--- config.mk ---
export PLATFORM = asap7
export DESIGN_NAME = pb_led_io
export DESIGN_NICKNAME = d
export VERILOG_FILES = /design/src/rtl/pb_led_io.sv
export SDC_FILE = /design/constraint.sdc
export NUM_CORES = 1
export LEC_CHECK = 0
export BUFFER_PORTS_ARGS = -buffer_cell BUFx3_ASAP7_75t_R
export CORE_MARGIN = 1.5
export CORE_UTILIZATION = 54
export CORNER = TC
export DETAILED_ROUTE_END_ITERATION = 12
export PLACE_DENSITY = 0.78
export SYNTH_ARGS = -nofsm -noshare
export SYNTH_HDL_FRONTEND = slang
export SYNTH_SLANG_ARGS = --single-unit
export TNS_END_PERCENT = 1
--- constraint.sdc ---
# times in ps, capacitances in fF
create_clock -name clk -period 267 [get_ports clk]
set_clock_uncertainty 15 [all_clocks]
set_input_delay 40.05 -clock clk [delete_from_list [all_inputs] [get_ports clk]]
set_output_delay 40.05 -clock clk [all_outputs]
set_load 1 [all_outputs]
--- src/rtl/pb_led_io.sv ---
// Push-button/LED I/O block: synchronised, debounced buttons with edge
// pulses and sticky press flags; LED register with per-bit blink.
`timescale 1ns/1ps
module pb_led_io #(
   parameter int unsigned NUM_PB     = 5,
   parameter int unsigned NUM_LED    = 12,
   parameter int unsigned DEB_CYCLES = 1000,
   parameter int unsigned DEB_W      = 16,
   parameter int unsigned BLINK_DIV  = 25000000,
   parameter int unsigned BLINK_W    = 25
) (
   input  logic               clk,
   input  logic               rst,
   input  logic [NUM_PB-1:0]  pb_in,
   output logic [NUM_PB-1:0]  pb_level,
   output logic [NUM_PB-1:0]  pb_press,
   output logic [NUM_PB-1:0]  pb_release,
   output logic [NUM_PB-1:0]  evt_flags,
   input  logic               evt_clr,
   input  logic [NUM_PB-1:0]  evt_clr_mask,
   input  logic               led_we,
   input  logic [NUM_LED-1:0] led_wdata,
   input  logic               blink_we,
   input  logic [NUM_LED-1:0] blink_wdata,
   output logic [NUM_LED-1:0] led
);

   localparam logic [DEB_W-1:0]   DEB_LAST   = DEB_W'(DEB_CYCLES - 1);
   localparam logic [BLINK_W-1:0] BLINK_LAST = BLINK_W'(BLINK_DIV - 1);

   logic [NUM_PB-1:0]             s1;
   logic [NUM_PB-1:0]             s2;
   logic [NUM_PB-1:0][DEB_W-1:0]  cnt;
   logic [NUM_PB-1:0][DEB_W-1:0]  cnt_next;
   logic [NUM_PB-1:0]             level_next;
   logic [NUM_PB-1:0]             press_next;
   logic [NUM_PB-1:0]             release_next;
   logic [NUM_PB-1:0]             flags_next;

   logic [NUM_LED-1:0]            led_val;
   logic [NUM_LED-1:0]            blink_mask;
   logic [BLINK_W-1:0]            pcnt;
   logic                          phase;

   // Per-channel debounce decision and sticky-flag update (set wins over clear)
   always_comb begin
      level_next   = pb_level;
      press_next   = '0;
      release_next = '0;
      cnt_next     = '0;
      for (int unsigned i = 0; i < NUM_PB; i++) begin
         if (s2[i] != pb_level[i]) begin
            if (cnt[i] == DEB_LAST) begin
               level_next[i]   = s2[i];
               press_next[i]   = s2[i];
               release_next[i] = ~s2[i];
            end else begin
               cnt_next[i] = cnt[i] + 1'b1;
            end
         end
      end
      flags_next = (evt_flags & ~({NUM_PB{evt_clr}} & evt_clr_mask)) | press_next;
   end

   // Synchroniser, debounce state, pulses and event flags
   always_ff @(posedge clk) begin
      if (rst) begin
         s1         <= '0;
         s2         <= '0;
         cnt        <= '0;
         pb_level   <= '0;
         pb_press   <= '0;
         pb_release <= '0;
         evt_flags  <= '0;
      end else begin
         s1         <= pb_in;
         s2         <= s1;
         cnt        <= cnt_next;
         pb_level   <= level_next;
         pb_press   <= press_next;
         pb_release <= release_next;
         evt_flags  <= flags_next;
      end
   end

   // LED value/blink registers, free-running prescaler and registered LED drive
   always_ff @(posedge clk) begin
      if (rst) begin
         led_val    <= '0;
         blink_mask <= '0;
         pcnt       <= '0;
         phase      <= 1'b0;
         led        <= '0;
      end else begin
         if (led_we)   led_val    <= led_wdata;
         if (blink_we) blink_mask <= blink_wdata;
         if (pcnt == BLINK_LAST) begin
            pcnt  <= '0;
            phase <= ~phase;
         end else begin
            pcnt <= pcnt + 1'b1;
         end
         led <= led_val & ~(blink_mask & {NUM_LED{phase}});
      end
   end

endmodule
==> results by stage, run 1 <==
Route:
- The number of nets still failing antenna checks after routing is 0.
- Dividing the detail-routed via count by the number of cells gives 6.94.
- After detailed routing, the average wire length per cell comes to roughly 1.8 µm.
- For this block, the routed nets add up to 2.12 mm of wire.
- The length of the first detailed-routing pass in iterations is 4.
- In this run, the number of DRC markers left after iteration 0 of detailed routing was between 100 and 150.
- The count of unresolved DRC violations after routing is 0.
- The vias after detailed routing is between 8000 and 9000.

Floorplanning:
- about 70 I/O pins were placed.
- The initialized floorplan defines 51 standard-cell rows.
- The overall die width is between 15 and 20 µm.
- In this run the vertical extent of the chip is between 15 and 20 µm.
- The region available for standard cell placement spans between 150 and 200 µm².
- The die area is around 290 µm².
- The initial core utilization is 0.552.

Power and ir drop:
- Across the VDD grid, the largest voltage drop is 0.00561 V.
- Power spread over the standard cell area amounts to 11200 nW/µm².
- The static leakage is about 140 nW.

CTS:
- The CTS buffer count is 17.
- The number of setup buffers added after CTS is 0.
- TritonCTS built the clock tree.
- The longest clock path from root to sink contains 2 buffers.
- Clock-pin slew was measured on the worst setup and hold paths at 19 ps.
- The later-pin clock latency in the skew report is around 87 ps.
- The clock drives about 170 sinks.
- The clock tree synthesis step divided the H-tree into 4 levels.
- Clock tree synthesis selected as its root buffer the cell BUFx4_ASAP7_75t_R.

Status:
- The final reports fail on negative setup slack.
- The run finished, with violations left.

Logic synthesis:
- For this run, the number of Yosys warnings is 1.
- The synthesized flop and latch total is 172.
- The sequential area share after synthesis is 0.472.
- The netlist area before placement is 106 µm².
- Synthesis produced a netlist with a net count of 807.
- Synthesis produced ~770 cells.
- The mean instance size in the synthesized netlist is between 0.1 and 0.15 µm².
- The number of distinct library cell variants in the gate-level netlist after synthesis is 30.

Global routing:
- In the global route stage, overall resource usage came out at 0.0888.
- Entering global routing, the biggest net connects 51 pins.
- The via count of the first global-routing pass is approximately 7600.
- The wire length of the first global-routing pass is approximately 3.4 mm.
- Summed over all layers, the global routing overflow is 0.

STA:
- Derived from the worst setup path, the maximum achievable clock frequency is 3610 MHz.
- The count of pins over their slew limit is 0.
- The final cycle utilization of the critical path is 1.04.
- The shortest period the worst path allows is about 280 ps.
- At the pin with the least slew margin, the transition time is between 100 and 150 ps.
- The remaining max-slew budget at the tightest pin is 0.641.
- Adding up every negative setup slack in the final design gives -180 ps.
- Setup repair after global routing could not meet its margin everywhere.
- Setup violations remaining at the end of the flow were counted as 26.
- The final number of hold-violating endpoints is 0.
- The post-layout worst setup margin is -10.2 ps.

Setup path:
- At the worst endpoint, the arrival time is approximately 340 ps.
- The required time of the critical path is 332 ps.
- STA classifies the critical path endpoint as a flip-flop.
- STA classifies the critical path startpoint as a flip-flop.
- By startpoint and endpoint, the worst setup path is classified as reg -> reg.
- The biggest fanout along the worst timing path is 7.

Layout:
- The net count of the finished layout is 1079.
- The final-layout fill cell count is ~810.
- The fraction of final layout cells with drive strength greater than 1 is 0.441.
- The end-of-flow core utilization is 0.716.
- 0 antenna diodes ended up in the layout.
- Compared with the post-synthesis result, the final layout area differs by 29.7%.

Worst hold path:
- The tightest min-delay check is of the in -> reg type.

Placement:
- The final RePlAce weighted congestion is about 0.56.
- The wire-length estimate of the detail-placed layout is about 1.4 mm.
- During placement, the flow inserted port buffers numbering 70.

Job:
- The number of max-cap violations is 0.
-- cell type report --
type | count | area (µm²) | area share
multi-input cells | 486 | 50.4 | 0.365
flip-flops and latches | 172 | 50.2 | 0.364
repair buffers | 291 | 24.4 | 0.177
clock buffers | 17 | 3.37 | 0.0244
clock inverters | 15 | 3.37 | 0.0244
inverters | 72 | 3.21 | 0.0233
well taps | 102 | 2.97 | 0.0216
-- logic make-up (layout without fill, tap and decap cells) --
logic type / Yosys count / count (layout) / synth area share
and+or+nand+nor: 351 / 351 / 0.310
DFF: 172 / 172 / 0.472
AOI/OAI and AO/OA: 113 / 114 / 0.127
buffers and inverters: 111 / 395 / 0.0592
xor gates and xnor gates: 21 / 21 / 0.0317
-- cells in the final DEF, fill, tap and decap left out, types with 8 or more instances in the layout --
cell type | Yosys | layout
AND4x1_ASAP7_75t_R | 21 | 21
BUFx2_ASAP7_75t_R | 30 | 104
OR5x1_ASAP7_75t_R | 22 | 20
XOR2x2_ASAP7_75t_R | 18 | 18
OR3x1_ASAP7_75t_R | 42 | 42
OR4x1_ASAP7_75t_R | 33 | 33
NOR2x1_ASAP7_75t_R | 15 | 15
DFFHQNx1_ASAP7_75t_R | 172 | 172
AND2x2_ASAP7_75t_R | 30 | 29
BUFx3_ASAP7_75t_R | 6 | 178
AND3x1_ASAP7_75t_R | 79 | 79
BUFx6f_ASAP7_75t_R | 3 | 8
NAND2x1_ASAP7_75t_R | 78 | 78
BUFx10_ASAP7_75t_R | 0 | 16
NOR3x1_ASAP7_75t_R | 8 | 8
INVx1_ASAP7_75t_R | 72 | 69
OAI21x1_ASAP7_75t_R | 34 | 34
OR2x2_ASAP7_75t_R | 15 | 15
OA211x2_ASAP7_75t_R | 54 | 54
-- report_power, final --
group	total, mW	switching [mW]	internal (mW)	leakage, nW
sequential	0.784	0.00889	0.775	38.0
clock	0.667	0.358	0.309	7.71
combinational	0.0949	0.0375	0.0573	93.4
-- synth_stat cells (all sizes together) --
library cell	number	share of area
DFFHQN	172	0.47
AND3	80	0.066
NAND2	78	0.064
INV	72	0.030
OA211	54	0.059
OR3	42	0.035
BUF	39	0.030
OAI21	34	0.037
OR4	34	0.033
AND2	30	0.025
OR5	22	0.024
AND4	21	0.020
XOR2	18	0.027
OR2	16	0.013
NOR2	15	0.012
NOR3	8	0.012
AO21	7	0.0058
OA21	6	0.0058
AOI21	5	0.0055
AND5	4	0.0044
AO31	3	0.0066
XNOR2	3	0.0045
AOI211	2	0.0033
OA31	2	0.0041
NAND3	1	0.0015
-- state kept, by name, indices dropped and copies added, names as in the netlist --
name,flops
s2,5
pb_press,5
evt_flags,5
pcnt,25
s1,5
phase,1
blink_mask,12
cnt,80
pb_release,5
pb_level,5
led,12
led_val,12
-- worst max-delay path, cell delays in order, from the launching register on --
cell                  delay (ps)
DFFHQNx1_ASAP7_75t_R          54
OR5x2_ASAP7_75t_R             71
OR4x1_ASAP7_75t_R             50
OA31x2_ASAP7_75t_R            39
OA211x2_ASAP7_75t_R           42
-- per-layer routing --
metal | up-vias | track usage | wire length [µm]
M1 | 3244 | - | -
M2 | 4270 | 0.185 | 758
M3 | 453 | 0.191 | 1120
M4 | 53 | 0.0351 | 211
M5 | 0 | 0.0183 | 38
M6 | 0 | 0 | 0
M7 | - | 0 | 0
-- path summary, 6_finish.rpt --
path	from	to	slack (ps)	depth (start not counted)
max	pcnt[3]$_SDFF_PP0_	pcnt[23]$_SDFF_PP0_	-10	4
max reg2reg	pcnt[3]$_SDFF_PP0_	pcnt[23]$_SDFF_PP0_	-10	4
min	led_wdata[5]	led_val[5]$_SDFFE_PP0P_	5	4
min reg2reg	s1[0]$_SDFF_PP0_	s2[0]$_SDFF_PP0_	29	1
-- repair_timing --
item	in CTS	in global routing
gates cloned	1	0
hold buffers	83	21
setup endpoints to repair	29	51
pin swaps	18	15
resized for setup	4	6
endpoints found under the hold margin	47	21
-- through the flow --
step	total power, mW	std cells	hold WS [ps]	cell area (µm²)	worst slack (ps)
after floorplan	0.854	768	31.1	107	-22.0
after global placement	0.878	1018	34.4	123	-13.9
after detailed placement	0.880	1018	35.0	123	-18.1
after CTS	1.54	1134	0.143	136	-13.4
after global routing	1.58	1155	0.0185	138	-16.6
final	1.55	1155	4.84	138	-10.2
(Power assumes the default switching activity.)
==> inputs of run 2 (changes only) <==
--- a/config.mk
+++ b/config.mk
@@ -10,7 +10,7 @@
 export CORE_UTILIZATION = 54
 export CORNER = TC
 export DETAILED_ROUTE_END_ITERATION = 12
-export PLACE_DENSITY = 0.78
+export PLACE_DENSITY = 0.82
 export SYNTH_ARGS = -nofsm -noshare
 export SYNTH_HDL_FRONTEND = slang
 export SYNTH_SLANG_ARGS = --single-unit
==> run 2 against run 1 <==
Effect of this change: the flow still finishes with violations (negative setup slack); global-route usage is 0.33 points lower; utilization shrank 0.31 points; register-to-register slack got worse by 3 ps; non-clock buffer count increased by 3; worst hold slack got worse by 0.99 ps; flip-flop and latch count did not move; critical path depth unchanged; clock-buffer cell count grew 8.
==> results by stage, run 2 (synthesis gave the netlist of run 1 again) <==
Route:
- The routed via count divided by cell count is just under 7.
- The detailed router put a total of ~770 µm of wire on M2.
- Summed over all nets, wire length on M3 after detailed routing comes to between 1 and 1.5 mm.
- The count of unresolved DRC violations after routing is 0.
- Wires add up to 2.04 mm.
- The routed length per placed instance is roughly 1.8 µm.
- The number of DRC violations after detailed-routing iteration 0 is roughly 190.
- The count of nets left with antenna violations once routing finished came out at 0.
- The first detailed-routing pass took 4 iterations.
- The M4 layer wire length in the routed design is 192 µm.
- The final route contains between 7000 and 8000 vias.

Floorplanning:
- The die is around 17 µm tall.
- The die covers between 200 and 300 µm².
- The core region is ~190 µm².
- The initial core utilization is 0.552.
- The number of rows in the core area is 51.
- The overall die width is between 15 and 20 µm.
- approximately 70 I/O pins were placed.

Placement:
- Including well taps, the total number of placed cells is 1018.
- The count of buffers from port buffering is 70.
- The HPWL after detailed placement is 1.33 mm.
- The final RePlAce weighted congestion is between 0.5 and 0.6.

STA:
- The count of pins over their slew limit is 0.
- Measured against its own limit, the worst slew margin works out to 0.654.
- The final number of hold-violating endpoints is 0.
- The peak clock frequency supported by timing is between 3000 and 4000 MHz.
- The total setup violations reported at the end of the flow is 31.
- Setup repair after global routing could not meet its margin everywhere.
- For the pin with the worst max-slew slack, the measured transition is 111 ps.
- Once routing completed, OpenROAD measured the worst setup slack at -12.7 ps.
- The summed negative setup slack over all endpoints is -208 ps.
- The final cycle utilization of the critical path is 1.05.
- The shortest period the worst path allows is 280 ps.

Global routing:
- The first global-routing pass estimated between 3 and 4 mm of wire.
- The overflow left after global routing is 0.
- The via count of the first global-routing pass is roughly 7400.
- Entering global routing, the biggest net connects 50 pins.
- The total routing resource utilization after global routing is 0.0856.

Layout:
- At the end of the flow, the number of nets in the layout was approximately 1100.
- Once layout is complete, the cells apart from fillers number between 1000 and 1500.
- Of the cells placed in the final design, the portion with a size suffix greater than 1 is 0.442.
- In the layout the commonest cells are 178 x BUFx3_ASAP7_75t_R, 172 x DFFHQNx1_ASAP7_75t_R, 107 x BUFx2_ASAP7_75t_R.
- Ranked by flip-flop count, first place goes to cnt.
- In the final layout, the registers with the most flip-flops are cnt x80, pcnt x25.
- The flip-flop count of the largest register after layout is 80.
- From synthesis to final layout, the design area changed by 29.1%.
- The library cell used most frequently in the layout, excluding fill and tap cells, is BUFx3_ASAP7_75t_R.
- The repair_antennas step left the layout with diodes totalling 0.

CTS:
- The register clock-pin slew on the reported worst setup and hold paths is approximately 16 ps.
- The CTS H-tree depth is 4.
- TritonCTS built the clock tree.
- The clock passes through at most 2 buffers.
- The later-pin clock latency in the skew report is between 80 and 90 ps.
- Clock tree synthesis inserted a total of 17 buffers.
- The root buffer cell chosen for the clock tree is BUFx4_ASAP7_75t_R.
- The total clock sinks is 172.

Setup path:
- At the worst endpoint, the required time is around 330 ps.
- Data arrives at the worst endpoint at roughly 340 ps.
- The worst setup path is captured at a flip-flop.
- Along the worst path, the maximum fanout reaches 16.
- The type of the worst setup path is reg -> reg.
- The type of element launching the critical path is a flip-flop.

Status:
- The flow ran to the end, but the final reports show violations.
- The checks that failed: negative setup slack.

Power and ir drop:
- IR analysis of the VDD net gives a maximum drop of 0.00667 V.
- The power density over the cells is between 10000 and 15000 nW/µm².
- The analysis attributes to cell leakage a power of approximately 140 nW.

Job:
- The tool flagged a number of max-cap violations equal to 0.

Worst hold path:
- The min-delay analysis places its worst path in the category in -> reg.
[run 2: per-stage QoR]
stage	hold slack (ps)	power, mW	area [µm²]	worst slack [ps]	util
after CTS	1.25	1.60	136	-10.5	0.705
after global routing	0.259	1.63	137	-19.1	0.713
after detailed placement	34.9	0.880	123	-12.0	0.639
final	3.85	1.60	137	-12.7	0.713
after global placement	33.9	0.879	123	-10.4	0.639
after floorplan	31.1	0.854	107	-22.0	-
[run 2: final cells by class]
cell class | count | area, µm²
fillers | 810 | 55.3
flip-flops and latches | 172 | 50.2
multi-input cells | 485 | 49.9
repair buffers | 294 | 24.7
clock buffers | 25 | 5.16
inverters | 72 | 3.21
well taps | 102 | 2.97
clock inverters | 7 | 1.14
[run 2: critical path, stage by stage, from the launching register on]
cell and delay (ps):
DFFHQNx1_ASAP7_75t_R 55, OR5x1_ASAP7_75t_R 59, OR4x1_ASAP7_75t_R 44, OA31x2_ASAP7_75t_R 45, OA211x2_ASAP7_75t_R 51
[run 2: final timing paths]
| check | from | cells after the start | slack, ps | endpoint |
|---|---|---|---|---|
| setup / recovery | pcnt[4]$_SDFF_PP0_ | 4 | -13 | pcnt[20]$_SDFF_PP0_ |
| setup reg to reg | pcnt[4]$_SDFF_PP0_ | 4 | -13 | pcnt[20]$_SDFF_PP0_ |
| hold / removal | evt_clr | 5 | 4 | evt_flags[1]$_SDFF_PP0_ |
| hold reg to reg | s1[0]$_SDFF_PP0_ | 1 | 26 | s2[0]$_SDFF_PP0_ |
[run 2: routing by layer]
metal | vias to the layer above | GRT usage | part of all wire
M6 | 0 | 0 | 0
M4 | 41 | 0.0352 | 0.094
M3 | 395 | 0.178 | 0.51
M7 | - | 0 | 0
M1 | 3245 | - | -
M2 | 4307 | 0.185 | 0.38
M5 | 0 | 0.0168 | 0.017
[run 2: timing repair]
action / in CTS / in global routing
endpoints found under the hold margin: 48 / 19
hold buffers: 86 / 19
gates resized for setup: 3 / 4
endpoints found under the setup margin: 57 / 69
setup buffers: 1 / 0
pin swaps: 24 / 12
cloned: 1 / 0
[run 2: report_power, final]
part | switching, mW | leakage [nW] | internal (mW)
Sequential | 0.00863 | 38.0 | 0.777
Combinational | 0.0374 | 93.6 | 0.0582
Clock | 0.303 | 8.61 | 0.416
Total | 0.349 | 140 | 1.25
==> inputs of run 3 (changes only) <==
--- a/config.mk
+++ b/config.mk
@@ -11,6 +11,7 @@
 export CORNER = TC
 export DETAILED_ROUTE_END_ITERATION = 12
 export PLACE_DENSITY = 0.82
+export RECOVER_POWER = 50
 export SYNTH_ARGS = -nofsm -noshare
 export SYNTH_HDL_FRONTEND = slang
 export SYNTH_SLANG_ARGS = --single-unit
==> run 3 against run 2 <==
Effect of this change: the run still ends with negative setup slack unresolved; cell area barely moved; critical endpoint unchanged; utilization barely moved; highest routed layer unchanged; die area did not move.
==> results by stage, run 3 (synthesis gave the netlist of run 1 again) <==
STA:
- Setup repair after global routing could not meet its margin everywhere.
- Setup violations remaining at the end of the flow were counted as 31.
- Headroom to the max-slew limit came out at 0.654.
- Of the available clock period, the critical path in the final layout requires 1.05.
- The count of pins over their slew limit is 0.
- Static timing analysis puts the maximum clock frequency at approximately 3600 MHz.
- After layout, the worst setup slack is -12.7 ps.
- The final number of hold-violating endpoints came to 0.
- At the pin with the least slew margin, the transition time is between 100 and 150 ps.
- For the finished layout, the period the worst path requires is about 280 ps.

Setup path:
- The type of element launching the critical path is a flip-flop.
- The capture instance of the worst register-to-register path is pcnt[20]$_SDFF_PP0_.
- The critical path endpoint category is a flip-flop.
- The type of the worst setup path is reg -> reg.
- The worst reg2reg path startpoint is pcnt[4]$_SDFF_PP0_.
- Along the worst path, the maximum fanout reaches 16.
- The worst setup slack for register-to-register paths is -13 ps.
- Measured in cells, the most critical reg-to-reg path has a length of 4.
- The signal arrival time at the worst endpoint is ~340 ps.
- Data on the critical path is required at its endpoint by between 300 and 400 ps.

Route:
- After detailed routing, the number of vias per cell comes to 6.90.
- The routed length per placed instance is ~1.8 µm.
- Summed over all layers, the routed wires come to between 2 and 2.5 mm.
- The length of the first detailed-routing pass in iterations is 4.
- Once detail routing completed, the nets flagged for antenna violations numbered 0.
- The vias after detailed routing is between 7000 and 8000.
- After the first detailed-routing iteration, the DRC count stood at around 200.
- The count of unresolved DRC violations after routing is 0.

Placement:
- In this run the tool buffered the top-level ports with 70 buffer cells.
- Detailed placement ended at an HPWL of between 1 and 1.5 mm.
- Routability-driven placement finished with a final weighted congestion of 0.549.

Layout:
- Leaving out fill and tap cells, the most frequent cells in the layout are 174 x BUFx3_ASAP7_75t_R, 172 x DFFHQNx1_ASAP7_75t_R, 111 x BUFx2_ASAP7_75t_R.
- The filler cells instantiated in the layout total about 810.
- The largest register by flop count is cnt.
- The final net count is 1081.
- The end-of-flow core utilization is 0.713.
- The area growth from synthesis to layout is 29.0%.
- The flip-flop count of the largest register after layout is 80.
- In the final layout, the share of cells above drive strength 1 is 0.442.
- The area taken by flip-flops and latches is 50.2 µm².
- The library cell used most frequently in the layout, excluding fill and tap cells, is BUFx3_ASAP7_75t_R.
- The largest registers in the layout are cnt x80, pcnt x25.
- The diode insertion count for antenna repair is 0.
- The multi-input combinational cells in the finished layout cover a total of between 40 and 50 µm².

Global routing:
- Entering global routing, the biggest net connects 50 pins.
- The overflow left after global routing is 0.
- The wire length of the first global-routing pass is about 3.3 mm.
- The total routing resource utilization after global routing is 0.0856.
- The via count of the first global-routing pass is 7437.

Power and ir drop:
- Power spread over the standard cell area amounts to around 12000 nW/µm².
- The worst ir drop on vdd is 0.00667 V.
- The static leakage is ~140 nW.
- Summing internal, switching and leakage power gives 1.60 mW.

Worst hold path:
- The worst hold path terminates at evt_flags[1]$_SDFF_PP0_.
- The number of cells traversed by the worst hold path is 5.
- The worst min-delay path class is in -> reg.
- The startpoint of the tightest hold check path is evt_clr.

CTS:
- The buffer type at the clock tree root is BUFx4_ASAP7_75t_R.
- The register clock-pin slew on the reported worst setup and hold paths is roughly 17 ps.
- The buffer depth of the longest clock path is 2.
- The CTS H-tree depth is 4.
- The later-pin clock latency in the skew report is around 88 ps.
- The CTS buffer count is 17.
- The TritonCTS clock tree is built.
- For this design, the sink count on the clock tree is between 150 and 200.

Floorplanning:
- Measured along the x axis, the die boundary spans about 17 µm.
- The die area is roughly 290 µm².
- From bottom edge to top edge, the die measures around 17 µm.
- In this run the standard cell core region covers 193 µm².
- After floorplanning, the core was divided into just over 50 placement rows.
- In this run the count of I/O pins placed on the die edge is 71.
- The initial utilization of the core area, before any placement, comes to 0.552.

Status:
- The flow ran to the end, but the final reports show violations.
- The checks that failed: negative setup slack.

Job:
- The tool flagged a number of max-cap violations equal to 0.
==> run 3: critical path: stages, from the launching register on <==
cell	delay, ps
DFFHQNx1_ASAP7_75t_R	55
OR5x1_ASAP7_75t_R	59
OR4x1_ASAP7_75t_R	44
OA31x2_ASAP7_75t_R	45
OA211x2_ASAP7_75t_R	51
==> run 3: final cells by class <==
cell class / count / area share
clock inverter: 7 / 0.00829
tap: 102 / 0.0217
sequential: 172 / 0.365
multi-input combinational: 485 / 0.364
timing repair buffer: 294 / 0.180
clock buffer: 25 / 0.0376
inverter: 72 / 0.0234
==> run 3: worst max path at each step <==
stage	startpoint	end	slack, ps	cells after the start
after floorplan	pcnt[0]$_SDFF_PP0_	pcnt[16]$_SDFF_PP0_	-22	6
after global placement	pcnt[0]$_SDFF_PP0_	pcnt[9]$_SDFF_PP0_	-10	5
after detailed placement	pcnt[0]$_SDFF_PP0_	pcnt[9]$_SDFF_PP0_	-12	5
after CTS	pcnt[4]$_SDFF_PP0_	pcnt[20]$_SDFF_PP0_	-11	6
after global routing	pcnt[0]$_SDFF_PP0_	pcnt[20]$_SDFF_PP0_	-19	6
final	pcnt[4]$_SDFF_PP0_	pcnt[20]$_SDFF_PP0_	-13	4
==> run 3: timing repair <==
action,in CTS,in global routing
pin swaps,24,12
hold endpoints to repair,48,19
hold buffers,86,19
cloned,1,0
resized for setup,3,4
setup buffers,1,0
setup endpoints to repair,57,69
==> run 3: layer usage <==
metal  share of wire  track usage  wire length [µm]  vias up
M7                 0            0                 0        -
M6                 0            0                 0        0
M5             0.017       0.0168                35        0
M4             0.096       0.0352               195       41
M3              0.51        0.178              1040      402
M2              0.38        0.185               768     4292
M1                 -            -                 -     3245
==> run 3: report_power, final <==
part	leakage [nW]	switching, mW	internal, mW
Sequential	38.0	0.00862	0.777
Clock	8.61	0.303	0.416
Combinational	93.4	0.0374	0.0581
Total	140	0.349	1.25
==> run 3: per-stage QoR <==
step / hold slack, ps / cells / area, µm² / setup WS (ps) / setup TNS (ps)
2_1_floorplan: 31.1 / 768 / 107 / -22.0 / -654
3_3_place_gp: 33.9 / 1018 / 123 / -10.4 / -37.3
3_5_place_dp: 34.9 / 1018 / 123 / -12.0 / -78.9
4_1_cts: 1.25 / 1138 / 136 / -10.5 / -131
5_1_grt: 0.259 / 1157 / 137 / -19.1 / -457
6_report: 3.49 / 1157 / 137 / -12.7 / -208
